==> src/rtl/dma_bus_arbiter_pkg.sv <==
`default_nettype none
// ============================================================================
// Module  : dma_bus_arbiter_pkg
// Purpose : Shared definitions for the DMA bus arbiter. This includes the
//           arbiter state encodings, the STATE width and the counter
//           defaults. The CPU bus state machine and the LED logic decode
//           STATE from these same definitions.
// Ports   : none (package)
// Rev     : 1.0  initial release
// ============================================================================
package dma_bus_arbiter_pkg;

    localparam int unsigned STATE_W        = 3;
    localparam int unsigned CNT_W_DEF      = 8;
    localparam int unsigned MAX_TENURE_DEF = 16;
    localparam int unsigned HOLDOFF_DEF    = 4;

    typedef enum logic [STATE_W-1:0] {
        ARB_IDLE     = 3'd0,
        ARB_REQ      = 3'd1,
        ARB_WAIT_BUS = 3'd2,
        ARB_OWNED    = 3'd3,
        ARB_RELEASE  = 3'd4,
        ARB_HOLD     = 3'd5
    } arb_state_e;

endpackage : dma_bus_arbiter_pkg
`default_nettype wire

==> src/rtl/dma_bus_arbiter_sync2.sv <==
`default_nettype none
// ============================================================================
// Module  : dma_bus_arbiter_sync2
// Purpose : Two-flop synchronizer for an asynchronous single-bit input.
//           The reset value can be set by parameter.
// Ports   : clk    - system clock, rising edge
//           rst_n  - asynchronous active-low reset
//           d_i    - asynchronous input
//           q_o    - synchronized output (2 clk latency)
// Rev     : 1.0  initial release
// ============================================================================
module dma_bus_arbiter_sync2 #(
    parameter logic RST_VAL = 1'b1
) (
    input  logic clk,
    input  logic rst_n,
    input  logic d_i,
    output logic q_o
);

    logic meta_q;
    logic sync_q;

    always_ff @(posedge clk or negedge rst_n) begin
        if (!rst_n) begin
            meta_q <= RST_VAL;
            sync_q <= RST_VAL;
        end else begin
            meta_q <= d_i;
            sync_q <= meta_q;
        end
    end

    assign q_o = sync_q;

endmodule : dma_bus_arbiter_sync2
`default_nettype wire

==> src/rtl/dma_bus_arbiter.sv <==
`default_nettype none
// ============================================================================
// Module  : dma_bus_arbiter
// Purpose : 68030-style BR/BG/BGACK sequencer for the SDMAC DMA engine.
//           It requests the bus, waits for the previous master to finish,
//           and then lets the CPU bus state machine run cycles (GO).
//           Each tenure is bounded to MAX_TENURE completed cycles. After
//           BGACK is released, a HOLDOFF hold-off gives the host CPU the
//           bus back.
// Ports   : clk            - system clock, rising edge
//           rst_n          - asynchronous active-low reset
//           dmaena_i       - DMA enabled
//           dma_req_i      - engine wants the bus (level)
//           cycle_active_i - DMA bus cycle in progress, never cut
//           cycle_done_i   - one-clock pulse per completed DMA cycle
//           berr_ni        - bus error, async, active low
//           bg_ni          - bus grant, async, active low
//           as_ni          - address strobe on bus, async, active low
//           bgack_ni       - bus grant ack on bus, async, active low
//           br_o           - bus request, active high
//           own_o          - arbiter holds BGACK
//           go_o           - CPU bus state machine may start a cycle
//           tenure_end_o   - one-clock pulse when the tenure terminates
//           state_o        - current state encoding (debug/LEDs)
// Rev     : 1.0  initial release
// ============================================================================
module dma_bus_arbiter
    import dma_bus_arbiter_pkg::*;
#(
    parameter int unsigned MAX_TENURE = MAX_TENURE_DEF,
    parameter int unsigned HOLDOFF    = HOLDOFF_DEF,
    parameter int unsigned CNT_W      = CNT_W_DEF
) (
    input  logic               clk,
    input  logic               rst_n,
    input  logic               dmaena_i,
    input  logic               dma_req_i,
    input  logic               cycle_active_i,
    input  logic               cycle_done_i,
    input  logic               berr_ni,
    input  logic               bg_ni,
    input  logic               as_ni,
    input  logic               bgack_ni,
    output logic               br_o,
    output logic               own_o,
    output logic               go_o,
    output logic               tenure_end_o,
    output logic [STATE_W-1:0] state_o
);

    localparam logic [CNT_W-1:0] c_max_tenure    = CNT_W'(MAX_TENURE);
    localparam logic [CNT_W-1:0] c_last_tenure   = CNT_W'(MAX_TENURE - 1);
    localparam logic [CNT_W-1:0] c_last_holdoff  = CNT_W'(HOLDOFF - 1);
    localparam logic [CNT_W-1:0] c_one           = CNT_W'(1);

    // Synchronized bus pins, bit order: {berr, bgack, as, bg}
    logic [3:0] w_async;
    logic [3:0] w_sync;
    logic       w_bg;
    logic       w_as;
    logic       w_bgack;
    logic       w_berr;

    assign w_async = {berr_ni, bgack_ni, as_ni, bg_ni};

    for (genvar g = 0; g < 4; g++) begin : g_sync
        dma_bus_arbiter_sync2 #(
            .RST_VAL (1'b1)
        ) u_sync2 (
            .clk   (clk),
            .rst_n (rst_n),
            .d_i   (w_async[g]),
            .q_o   (w_sync[g])
        );
    end

    assign w_bg    = w_sync[0];
    assign w_as    = w_sync[1];
    assign w_bgack = w_sync[2];
    assign w_berr  = w_sync[3];

    arb_state_e       state_q, state_d;
    logic [CNT_W-1:0] tenure_q, tenure_d;
    logic [CNT_W-1:0] hold_q, hold_d;
    logic             w_req_ok;
    logic             w_exit;

    assign w_req_ok = dmaena_i & dma_req_i;

    always_ff @(posedge clk or negedge rst_n) begin
        if (!rst_n) begin
            state_q  <= ARB_IDLE;
            tenure_q <= '0;
            hold_q   <= '0;
        end else begin
            state_q  <= state_d;
            tenure_q <= tenure_d;
            hold_q   <= hold_d;
        end
    end

    always_comb begin
        state_d      = state_q;
        tenure_d     = tenure_q;
        hold_d       = hold_q;
        br_o         = 1'b0;
        own_o        = 1'b0;
        go_o         = 1'b0;
        tenure_end_o = 1'b0;
        w_exit       = 1'b0;

        // The tenure count saturates at MAX_TENURE. A cycle that completes
        // after the exit decision (in RELEASE) still counts.
        if ((state_q == ARB_OWNED || state_q == ARB_RELEASE) &&
            cycle_done_i && (tenure_q < c_max_tenure)) begin
            tenure_d = tenure_q + c_one;
        end

        case (state_q)
            ARB_IDLE: begin
                if (w_req_ok) begin
                    state_d = ARB_REQ;
                end
            end

            ARB_REQ: begin
                br_o = 1'b1;
                if (!w_req_ok) begin
                    state_d = ARB_IDLE;
                end else if (!w_bg) begin
                    state_d = ARB_WAIT_BUS;
                end
            end

            ARB_WAIT_BUS: begin
                br_o = 1'b1;
                if (!dmaena_i) begin
                    state_d = ARB_IDLE;
                end else if (w_as && w_bgack) begin
                    state_d  = ARB_OWNED;
                    tenure_d = '0;
                end
            end

            ARB_OWNED: begin
                own_o  = 1'b1;
                // Any exit cause kills GO on the same clock. This stops the
                // CPU state machine from launching one more cycle.
                w_exit = !w_berr || !dmaena_i || !dma_req_i ||
                         (cycle_done_i && (tenure_q == c_last_tenure));
                if (w_exit) begin
                    state_d = ARB_RELEASE;
                end else begin
                    go_o = (tenure_q < c_max_tenure);
                end
            end

            ARB_RELEASE: begin
                own_o = 1'b1;
                // BGACK is held until the in-flight cycle has finished
                if (!cycle_active_i) begin
                    state_d      = ARB_HOLD;
                    tenure_end_o = 1'b1;
                    hold_d       = '0;
                end
            end

            ARB_HOLD: begin
                if (hold_q == c_last_holdoff) begin
                    state_d = ARB_IDLE;
                end else begin
                    hold_d = hold_q + c_one;
                end
            end

            default: begin
                state_d = ARB_IDLE;
            end
        endcase
    end

    assign state_o = state_q;

endmodule : dma_bus_arbiter
`default_nettype wire

==> config.mk <==
export PLATFORM = ihp-sg13g2
export DESIGN_NAME = dma_bus_arbiter
export DESIGN_NICKNAME = d
export VERILOG_FILES = /design/src/rtl/dma_bus_arbiter_pkg.sv /design/src/rtl/dma_bus_arbiter_sync2.sv /design/src/rtl/dma_bus_arbiter.sv
export SDC_FILE = /design/constraint.sdc
export NUM_CORES = 1
export LEC_CHECK = 0
export BUFFER_PORTS_ARGS = -buffer_cell sg13g2_buf_2
export CAP_MARGIN = 0
export CORE_AREA = 22 22 85 88
export DETAILED_ROUTE_END_ITERATION = 12
export DIE_AREA = 0 0 107 110
export GPL_TIMING_DRIVEN = 0
export PLACE_DENSITY = 0.82
export SYNTH_ARGS = -nofsm -noshare
export SYNTH_HDL_FRONTEND = slang
export SYNTH_SLANG_ARGS = --single-unit
==> constraint.sdc <==
create_clock -name clk -period 2.5 [get_ports clk]
set_input_delay 0.625 -clock clk [delete_from_list [all_inputs] [get_ports clk]]
set_output_delay 0.625 -clock clk [all_outputs]
set_load 0.01 [all_outputs]
==> results of run 1 <==
-- synth_stat cells, types with 2 or more instances --
cell      count
dfrbpq_1     27
nor2_1       17
nand2b_1      5
and2_1        2
nand2_1       8
nor3_1        9
a21oi_1       5
mux2_1        2
nand3_1       6
xor2_1        3
a21o_1        3
nand4_1       4
nor4_1        2
inv_1        13
nor2b_1       5
xnor2_1       6
nand3b_1      2
or2_1         2
-- worst paths after layout --
check	slack, ns	startpoint	end	cells past startpoint
hold / removal	0.20	g_sync[3].u_sync2.meta_q	g_sync[3].u_sync2.q_o	0
setup / recovery	0.63	dmaena_i	go_o	5
setup reg to reg	1.22	tenure_q[6]	state_o[2]	5
min in group asynchronous	0.75	rst_n	state_o[2]	2
hold reg to reg	0.20	g_sync[3].u_sync2.meta_q	g_sync[3].u_sync2.q_o	0
max in group asynchronous	1.27	rst_n	g_sync[1].u_sync2.meta_q	4
-- cell families after synthesis --
family / synth area share
AND/OR/NAND/NOR: 0.259
flip-flops: 0.588
buffers and inverters: 0.0315
AO/OA/AOI/OAI: 0.0476
XOR/XNOR: 0.0581
multiplexers: 0.0161
-- area by class of cell --
type	count	area [um^2]	share of cell area
Multi-Input combinational cell	86	856	0.344
Clock inverter	1	5.44	0.00219
Sequential cell	27	1320	0.531
Inverter	13	70.8	0.0284
Clock buffer	5	45.4	0.0182
Timing Repair Buffer	22	189	0.0758
-- power by group --
group / internal (mW) / switching (mW)
clock network: 0.0413 / 0.0778
logic: 0.132 / 0.157
registers: 0.697 / 0.0567
-- worst register-to-register path, stage by stage (launching register included) --
cell	delay (ns)
dfrbpq_1	0.20
nor4_2	0.20
nand4_1	0.18
a221oi_1	0.33
nand4_1	0.17
nor2b_1	0.10
-- routing by layer --
layer	up-vias	routed length, um
Metal5	-	0
Metal4	0	52
Metal3	10	1490
Metal2	398	1770
Metal1	498	-
-- placed cells by master, fill, tap and decap left out, types with 4 or more instances in the layout --
master / count
xnor2_1: 6
nor2b_1: 5
nor3_1: 9
buf_1: 6
a21oi_1: 5
inv_1: 14
buf_2: 21
nor2_1: 17
dfrbpq_1: 27
nand2b_1: 5
nand2_1: 8
nand4_1: 4
nand3_1: 6
-- stage by stage --
step,power [mW],hold slack (ns),utilization,cell area [um^2]
after CTS,1.17,0.200,0.616,2490
after floorplan,0.953,0.184,-,2250
after global routing,1.22,0.200,0.616,2490
final,1.16,0.201,0.616,2490
after detailed placement,1.05,0.184,0.604,2440
after global placement,1.03,0.184,0.593,2400
-- registers in the layout, indices dropped and copies added, names as in the netlist --
register / cells
hold_q: 8
tenure_q: 8
g_sync.u_sync2.meta_q: 4
g_sync.u_sync2.q_o: 4
state_o: 3
==> impl_metrics.toml, run 1 <==
[outcome]
outcome = "finished, final reports clean"

[placed_design]
pre_cts_ws_ns = 0.638
port_buffers = 16
dpl.hpwl_mm = 2.59
routabilityCongestion = 0.493
dp.cells = 148

[worst_setup_path]
arrival_ns = 1.24
path_delay_family = "simple AND/OR/NAND/NOR gates"
criticalPathCategory = "in -> out"
crit_top_cell = "buf_2"
end_kind = "primary output"
slowest_delay_ns = 0.16
crit_path_top_delay_cell = "nor3_1"
cp_data_required_time_ns = 1.88
critPathBufInv = 2
path_max_fanout = 4
start_kind = "input pin"
path_cells = "buf_2, nand3b_1, nor3_1, and3_1, buf_2"

[cts]
htree_levels = 2
ctsResizeCount = 0
tritoncts = "built"
clock_sinks = 27
cts_hold_buf = 0
clock_latency_ns = 0.20
path_clk_slew_ns = 0.07
cts_buffers = 5
cts_setup_buffers = 0
clock-root-buffer = "buf_2"
cts_buffer_depth = 2

[floorplanning]
n_tap_cell = 0
pin_count = 17
die_area_mm2 = 0.0118
num_rows = 17
die_x_um = 107
core_area_mm2 = 0.00404
start_util = 0.557
die_y_um = 110

[global_routing]
use_metal3 = 0.0662
busiest_layer = "Metal2"
grt_first_pass_wirelength_mm = 5.34
grt_overflow_total = 0
grtUsageTotal = 0.0415
grt_pass1_vias = 944
grt_max_degree = 9
grt_util_metal2 = 0.104
antenna_found_initial = 0
metal4_usage = 0

[sta]
finalWorstSetupSlack_ns = 0.635
fin_tns_setup_ns = 0
hold_viol_final = 0
slew_headroom = 0.876
rsz0062_at_grt = "no"
slew_violations = 0
drv_fanout = 0
period_share = 0.746
setup-violations-final = 0
tightest_slew_ns = 0.312
fin_crit_ns = 1.87
max_freq_mhz = 536
skew_ns = 0.00252

[detailed_routing]
dr.first_iter.drc_count = 49
vias_per_cell = 5.88
drtPass1Iterations = 4
drc = 0
final_antenna_net_count = 0
vias = 906
routed_wl_mm = 3.31
wire_per_inst_um = 21.5

[final_layout]
nets = 165
n_antenna_cell = 0
area_growth_pct = 10.6
fill_cells = 216
stdcell_count = 154
layout-drive-gt1-share = 0.143

[logic_synthesis]
synth_top_area_cell = "dfrbpq_1"
ys_ff_latch = 27
yosysSeqAreaShare = 0.588
syn_inst = 126
yosys_warnings = 1
synth_flop_cell = "dfrbpq_1"
synth.distinct_cells = 23
synth_area_mm2 = 0.00225
syn_area_per_cell_um2 = 17.9
syn_nets = 136
synth_area_leaders = "dfrbpq_1, nor2_1, xnor2_1"
synth_top_area_share = 0.588

[hold_path]
hp-class = "reg -> reg"

[pwr]
p_leak_nw = 106
powerDensity_mw_per_mm2 = 466
peakVddDrop_v = 0.00206

[flow_run]
cap_violations = 0
(Power assumes the default switching activity.)
==> inputs of run 2 (changes only) <==
--- a/config.mk
+++ b/config.mk
@@ -5,13 +5,14 @@
 export SDC_FILE = /design/constraint.sdc
 export NUM_CORES = 1
 export LEC_CHECK = 0
+export ABC_AREA = 1
 export BUFFER_PORTS_ARGS = -buffer_cell sg13g2_buf_2
 export CAP_MARGIN = 0
-export CORE_AREA = 22 22 85 88
+export CORE_MARGIN = 22
+export CORE_UTILIZATION = 57
 export DETAILED_ROUTE_END_ITERATION = 12
-export DIE_AREA = 0 0 107 110
 export GPL_TIMING_DRIVEN = 0
-export PLACE_DENSITY = 0.82
+export PLACE_DENSITY = 0.81
 export SYNTH_ARGS = -nofsm -noshare
 export SYNTH_HDL_FRONTEND = slang
 export SYNTH_SLANG_ARGS = --single-unit
==> constraint.sdc (replaced) <==
create_clock -name clk -period 1.8 [get_ports clk]
set_input_delay 0.45 -clock clk [delete_from_list [all_inputs] [get_ports clk]]
set_output_delay 0.45 -clock clk [all_outputs]
set_load 0.01 [all_outputs]
==> run 2 against run 1 <==
  * Via count rose by 15%
  * Combinational power increased by 27%
  * First-iteration DRC count grew 65%
  * Worst hold slack got worse by 0.0010 ns
  * Setup slack got worse by 0.29 ns
  * Total power increased by 38%
  * Critical endpoint is now tenure_end_o
  * Largest power group unchanged
==> impl_metrics.toml, run 2 <==
[outcome]
outcome = "finished, final reports clean"

[pwr]
finalPower_mw = 1.60
peakVddDrop_v = 0.00442
p_leak_nw = 108
powerDensity_mw_per_mm2 = 605

[final_layout]
mostFrequentLayoutCells = "nand2_1, dfrbpq_1, inv_1, nor2_1, buf_2"
stdcell_count = 186
n_antenna_cell = 0
reg_top3 = "hold_q: 8 flops, tenure_q: 8 flops"
area_growth_pct = 9.28
layout-drive-gt1-share = 0.183
fin_util = 0.636
fin_area_mm2 = 0.00265
final_common_cell = "nand2_1"
nets = 197

[worst_setup_path]
cp_data_required_time_ns = 1.35
rrSetupSlack_ns = 0.65
start_kind = "register"
arrival_ns = 1.00
r2r_start = "state_o[0]"
r2r-end = "hold_q[2]"
criticalPathCategory = "reg -> out"
reg2reg_depth = 6
path_max_fanout = 6
end_kind = "primary output"

[cts]
cts_buffer_depth = 2
cts_hold_buf = 0
clock_latency_ns = 0.20
tritoncts = "built"
path_clk_slew_ns = 0.08
cts_buffers = 5
clock-root-buffer = "buf_2"
clock_sinks = 27
cts_setup_buffers = 0
ctsResizeCount = 0
htree_levels = 2

[logic_synthesis]
ys_ff_latch = 27
synth_flop_cell = "dfrbpq_1"
syn_inst = 160
synth_area_leaders = "dfrbpq_1, nand2_1, nor2_1"
syn_area_per_cell_um2 = 15.2
synth_top_area_share = 0.546
synth_common_cells = "nand2_1, dfrbpq_1, inv_1, nor2_1, nand3_1"
yosysMostFrequentCell = "nand2_1"
synth.distinct_cells = 20
syn_nets = 170
yosysSeqAreaShare = 0.546
yosys_warnings = 1
synth_area_mm2 = 0.00242
synth_top_area_cell = "dfrbpq_1"

[flow_run]
cap_violations = 0

[detailed_routing]
final_antenna_net_count = 0
drtPass1Iterations = 4
routed_wl_mm = 3.62
wire_per_inst_um = 19.4
drc = 0
vias = 1042
vias_per_cell = 5.60
dr.first_iter.drc_count = 81

[floorplanning]
start_util = 0.582
num_rows = 17
core_area_mm2 = 0.00416
die_y_um = 109
pin_count = 17
n_tap_cell = 0
die_x_um = 109
die_area_mm2 = 0.0119

[sta]
skew_ns = 0.00859
rsz0062_at_grt = "no"
setup-violations-final = 0
period_share = 0.807
slew_violations = 0
tightest_slew_ns = 0.237
drv_fanout = 0
fin_tns_setup_ns = 0
finalWorstSetupSlack_ns = 0.348
holdWs_ns = 0.199
slew_headroom = 0.906
fin_crit_ns = 1.45
max_freq_mhz = 689
hold_viol_final = 0

[hold_path]
hold_start = "g_sync[3].u_sync2.meta_q"
hp-class = "reg -> reg"
holdPathEnd = "g_sync[3].u_sync2.q_o"
worstHoldPathCells = 0

[global_routing]
grtUsageTotal = 0.0446
grt_overflow_total = 0
antenna_found_initial = 0
grt_first_pass_wirelength_mm = 5.98
grt_pass1_vias = 1064
grt_max_degree = 9

[placed_design]
pre_cts_ws_ns = 0.394
dpl.hpwl_mm = 2.75
port_buffers = 16
routabilityCongestion = 0.500
dp.cells = 180
placed_area_mm2 = 0.00260
==> run 2: cell count changes in the layout (fill, tap and decap cells not counted), sizes merged, moves of 3 or more <==
cell,before,now
nand3,6,14
nor2b,5,12
nor4,3,0
inv,14,24
nand2b,5,1
o21ai,1,9
nand2,8,35
xnor2,6,0
nand4,4,0
nor2,17,22
nor3,9,5
==> run 2: cells by family after synthesis <==
logic type | after synthesis | synth area share
xor gates and xnor gates | 1 | 0.00599
and+or+nand+nor | 92 | 0.320
buffers and inverters | 23 | 0.0591
DFF | 27 | 0.546
AOI/OAI and AO/OA | 17 | 0.0689
==> run 2: final cells by class <==
type                       instances  area, um^2
sequential                        27        1320
inverter                          23         143
clock inverter                     1        5.44
clock buffer                       5        45.4
multi-input combinational        110         958
fill                             212        1520
timing repair buffer              20         174
==> run 2: where the power goes <==
| group | internal (mW) | switching, mW | total [mW] |
|---|---|---|---|
| registers | 0.993 | 0.0722 | 1.06 |
| clock network | 0.0576 | 0.114 | 0.172 |
| logic | 0.156 | 0.210 | 0.366 |
| total | 1.21 | 0.396 | 1.60 |
==> run 2: layer usage <==
metal   vias up  routed length [um]  global-route usage
Metal1      575                   -                   -
Metal2      446                1830               0.108
Metal3       21                1700              0.0744
Metal4        0                  80                   0
Metal5        -                   0                   0
==> run 2: worst max path at each step <==
stage / from / endpoint / slack, ns / depth (start not counted)
2_1_floorplan: dma_req_i / go_o / 0.59 / 4
4_1_cts: state_o[2] / go_o / 0.33 / 6
5_1_grt: state_o[2] / go_o / 0.20 / 6
3_3_place_gp: dmaena_i / go_o / 0.40 / 6
3_5_place_dp: dmaena_i / go_o / 0.39 / 6
6_report: state_o[2] / tenure_end_o / 0.35 / 4
==> run 2: critical path, stage by stage (launching register included) <==
cell	delay [ns]
dfrbpq_1	0.31
inv_8	0.06
nor2_1	0.08
nor2b_1	0.21
buf_2	0.14
==> inputs of run 3 (changes only) <==
--- a/config.mk
+++ b/config.mk
@@ -5,14 +5,14 @@
 export SDC_FILE = /design/constraint.sdc
 export NUM_CORES = 1
 export LEC_CHECK = 0
-export ABC_AREA = 1
+export ABC_AREA = 0
 export BUFFER_PORTS_ARGS = -buffer_cell sg13g2_buf_2
 export CAP_MARGIN = 0
 export CORE_MARGIN = 22
-export CORE_UTILIZATION = 57
+export CORE_UTILIZATION = 56
 export DETAILED_ROUTE_END_ITERATION = 12
 export GPL_TIMING_DRIVEN = 0
-export PLACE_DENSITY = 0.81
+export PLACE_DENSITY = 0.8
 export SYNTH_ARGS = -nofsm -noshare
 export SYNTH_HDL_FRONTEND = slang
 export SYNTH_SLANG_ARGS = --single-unit
==> constraint.sdc (replaced) <==
create_clock -name clk -period 1.5 [get_ports clk]
set_input_delay 0.375 -clock clk [delete_from_list [all_inputs] [get_ports clk]]
set_output_delay 0.375 -clock clk [all_outputs]
set_load 0.01 [all_outputs]
==> run 3 against run 2 <==
  * Setup slack got worse by 0.26 ns
  * Flip-flop and latch count did not move
  * Register-to-register slack got worse by 0.42 ns
  * Clock power increased by 23%
  * Via count fell by 7.2%
  * Clock-buffer cell count is the same
  * Cell count fell by 17%
  * First-iteration DRC count is 32% lower
  * Routed wire length is 2.0% lower
  * Combinational power rose by 34%
  * Sequential share of layout area increased by 2.8 points
  * Die area is 3.3% lower
  * Critical path type unchanged
  * Critical endpoint is now go_o
==> impl_metrics.toml, run 3 (synthesis gave the netlist of run 1 again) <==
[detailed_routing]
wire_per_inst_um = 22.9
vias = 967
drc = 0
vias_per_cell = 6.24
metal2_length_mm = 1.89
route.metal4.wl_um = 94
dr.first_iter.drc_count = 55
dr_wl_metal3_mm = 1.56
final_antenna_net_count = 0
drtPass1Iterations = 4
routed_wl_mm = 3.54

[final_layout]
final_common_cell = "dfrbpq_1"
mostFrequentLayoutCells = "dfrbpq_1, buf_2, nor2_1, inv_1"
fill_cells = 187
nets = 166
area_growth_pct = 11.5
n_antenna_cell = 0
reg_top3 = "hold_q: 8 flops, tenure_q: 8 flops"
layout-drive-gt1-share = 0.161

[floorplanning]
die_x_um = 107
num_rows = 16
n_tap_cell = 0
die_area_mm2 = 0.0115
core_area_mm2 = 0.00380
die_y_um = 107
pin_count = 17
start_util = 0.592

[sta]
period_share = 0.942
rsz0062_at_grt = "no"
slew_violations = 0
skew_ns = 0.00189
slew_headroom = 0.863
setup-violations-final = 0
finalWorstSetupSlack_ns = 0.0872
tightest_slew_ns = 0.342
hold_viol_final = 0
max_freq_mhz = 708
fin_tns_setup_ns = 0
drv_fanout = 0
fin_crit_ns = 1.41

[worst_setup_path]
criticalPathCategory = "reg -> out"
end_kind = "primary output"
cp_data_required_time_ns = 1.12
path_max_fanout = 8
path_delay_family = "simple AND/OR/NAND/NOR gates"
start_kind = "register"
critPathBufInv = 1
crit_path_top_delay_cell = "dfrbpq_1"
slowest_delay_ns = 0.26
path_cells = "nand3b_1, nor3_2, and3_1, buf_2"
arrival_ns = 1.04

[placed_design]
dpl.hpwl_mm = 2.73
port_buffers = 16
routabilityCongestion = 0.506
pre_cts_ws_ns = 0.125

[pwr]
p_leak_nw = 93.0
powerDensity_mw_per_mm2 = 781
peakVddDrop_v = 0.00579

[outcome]
outcome = "finished, final reports clean"

[cts]
htree_levels = 2
clock_sinks = 27
cts_buffer_depth = 2
cts_buffers = 5
tritoncts = "built"
clock_latency_ns = 0.19
clock-root-buffer = "buf_2"
path_clk_slew_ns = 0.08
cts_hold_buf = 0

[global_routing]
antenna_found_initial = 0
grt_pass1_vias = 973
grt_max_degree = 9
grtUsageTotal = 0.0475
grt_first_pass_wirelength_mm = 5.95
grt_overflow_total = 0

[hold_path]
hp-class = "reg -> reg"

[flow_run]
cap_violations = 0
## run 3: changes by cell type in the layout (fill, tap and decap cells not counted), sizes merged, moves of 5 or more
| cell | before | now |
|---|---|---|
| nand2 | 35 | 8 |
| inv | 24 | 14 |
| nor2b | 12 | 5 |
| o21ai | 9 | 1 |
| nor2 | 22 | 17 |
| xnor2 | 0 | 6 |
| nand3 | 14 | 6 |
## run 3: metal layers
metal / vias to the layer above / global-route usage / part of all wire
Metal1: 498 / - / -
Metal2: 444 / 0.127 / 0.53
Metal3: 25 / 0.0705 / 0.44
Metal4: 0 / 0 / 0.027
Metal5: - / 0 / 0
## run 3: layout make-up
class                           count  area [um^2]  area share
Multi-Input combinational cell     86          867       0.346
Clock inverter                      1         5.44     0.00217
Sequential cell                    27         1320       0.527
Clock buffer                        5         45.4      0.0181
Inverter                           13         70.8      0.0282
Timing Repair Buffer               23          198      0.0788
## run 3: what timing repair did
| action | 4_1_cts | 5_1_grt |
|---|---|---|
| setup buffers | 0 | 1 |
| setup endpoints to repair | 0 | 3 |
| gates resized for setup | 0 | 3 |
## run 3: path summary, 6_finish.rpt
kind,from,endpoint,slack [ns],cells after the start
worst max-delay path,state_o[2],go_o,0.09,4
worst min-delay path,g_sync[3].u_sync2.meta_q,g_sync[3].u_sync2.q_o,0.21,0
worst max register to register,tenure_q[6],state_o[2],0.23,5
worst min register to register,g_sync[3].u_sync2.meta_q,g_sync[3].u_sync2.q_o,0.21,0
max in group asynchronous,rst_n,g_sync[1].u_sync2.q_o,0.50,4
min in group asynchronous,rst_n,state_o[2],0.48,2
## run 3: worst register-to-register path, delay by kind of cell (launching register included)
family	cells	stage delay, ns
flip-flops	1	0.21
AND/OR/NAND/NOR	4	0.62
AO/OA/AOI/OAI	1	0.34
## run 3: power breakdown
group	switching, mW	total (mW)	internal (mW)
Combinational	0.267	0.490	0.223
Clock	0.142	0.212	0.0694
Sequential	0.100	1.26	1.16
## run 3: metrics by stage
stage	hold slack [ns]	std cells	total power [mW]	util	cell area, um^2
5_1_grt	0.216	155	2.06	0.660	2510
4_1_cts	0.201	154	1.95	0.655	2490
2_1_floorplan	0.184	126	1.59	-	2250
3_5_place_dp	0.185	148	1.76	0.641	2440
3_3_place_gp	0.184	142	1.72	0.630	2400
6_report	0.205	155	1.96	0.660	2510
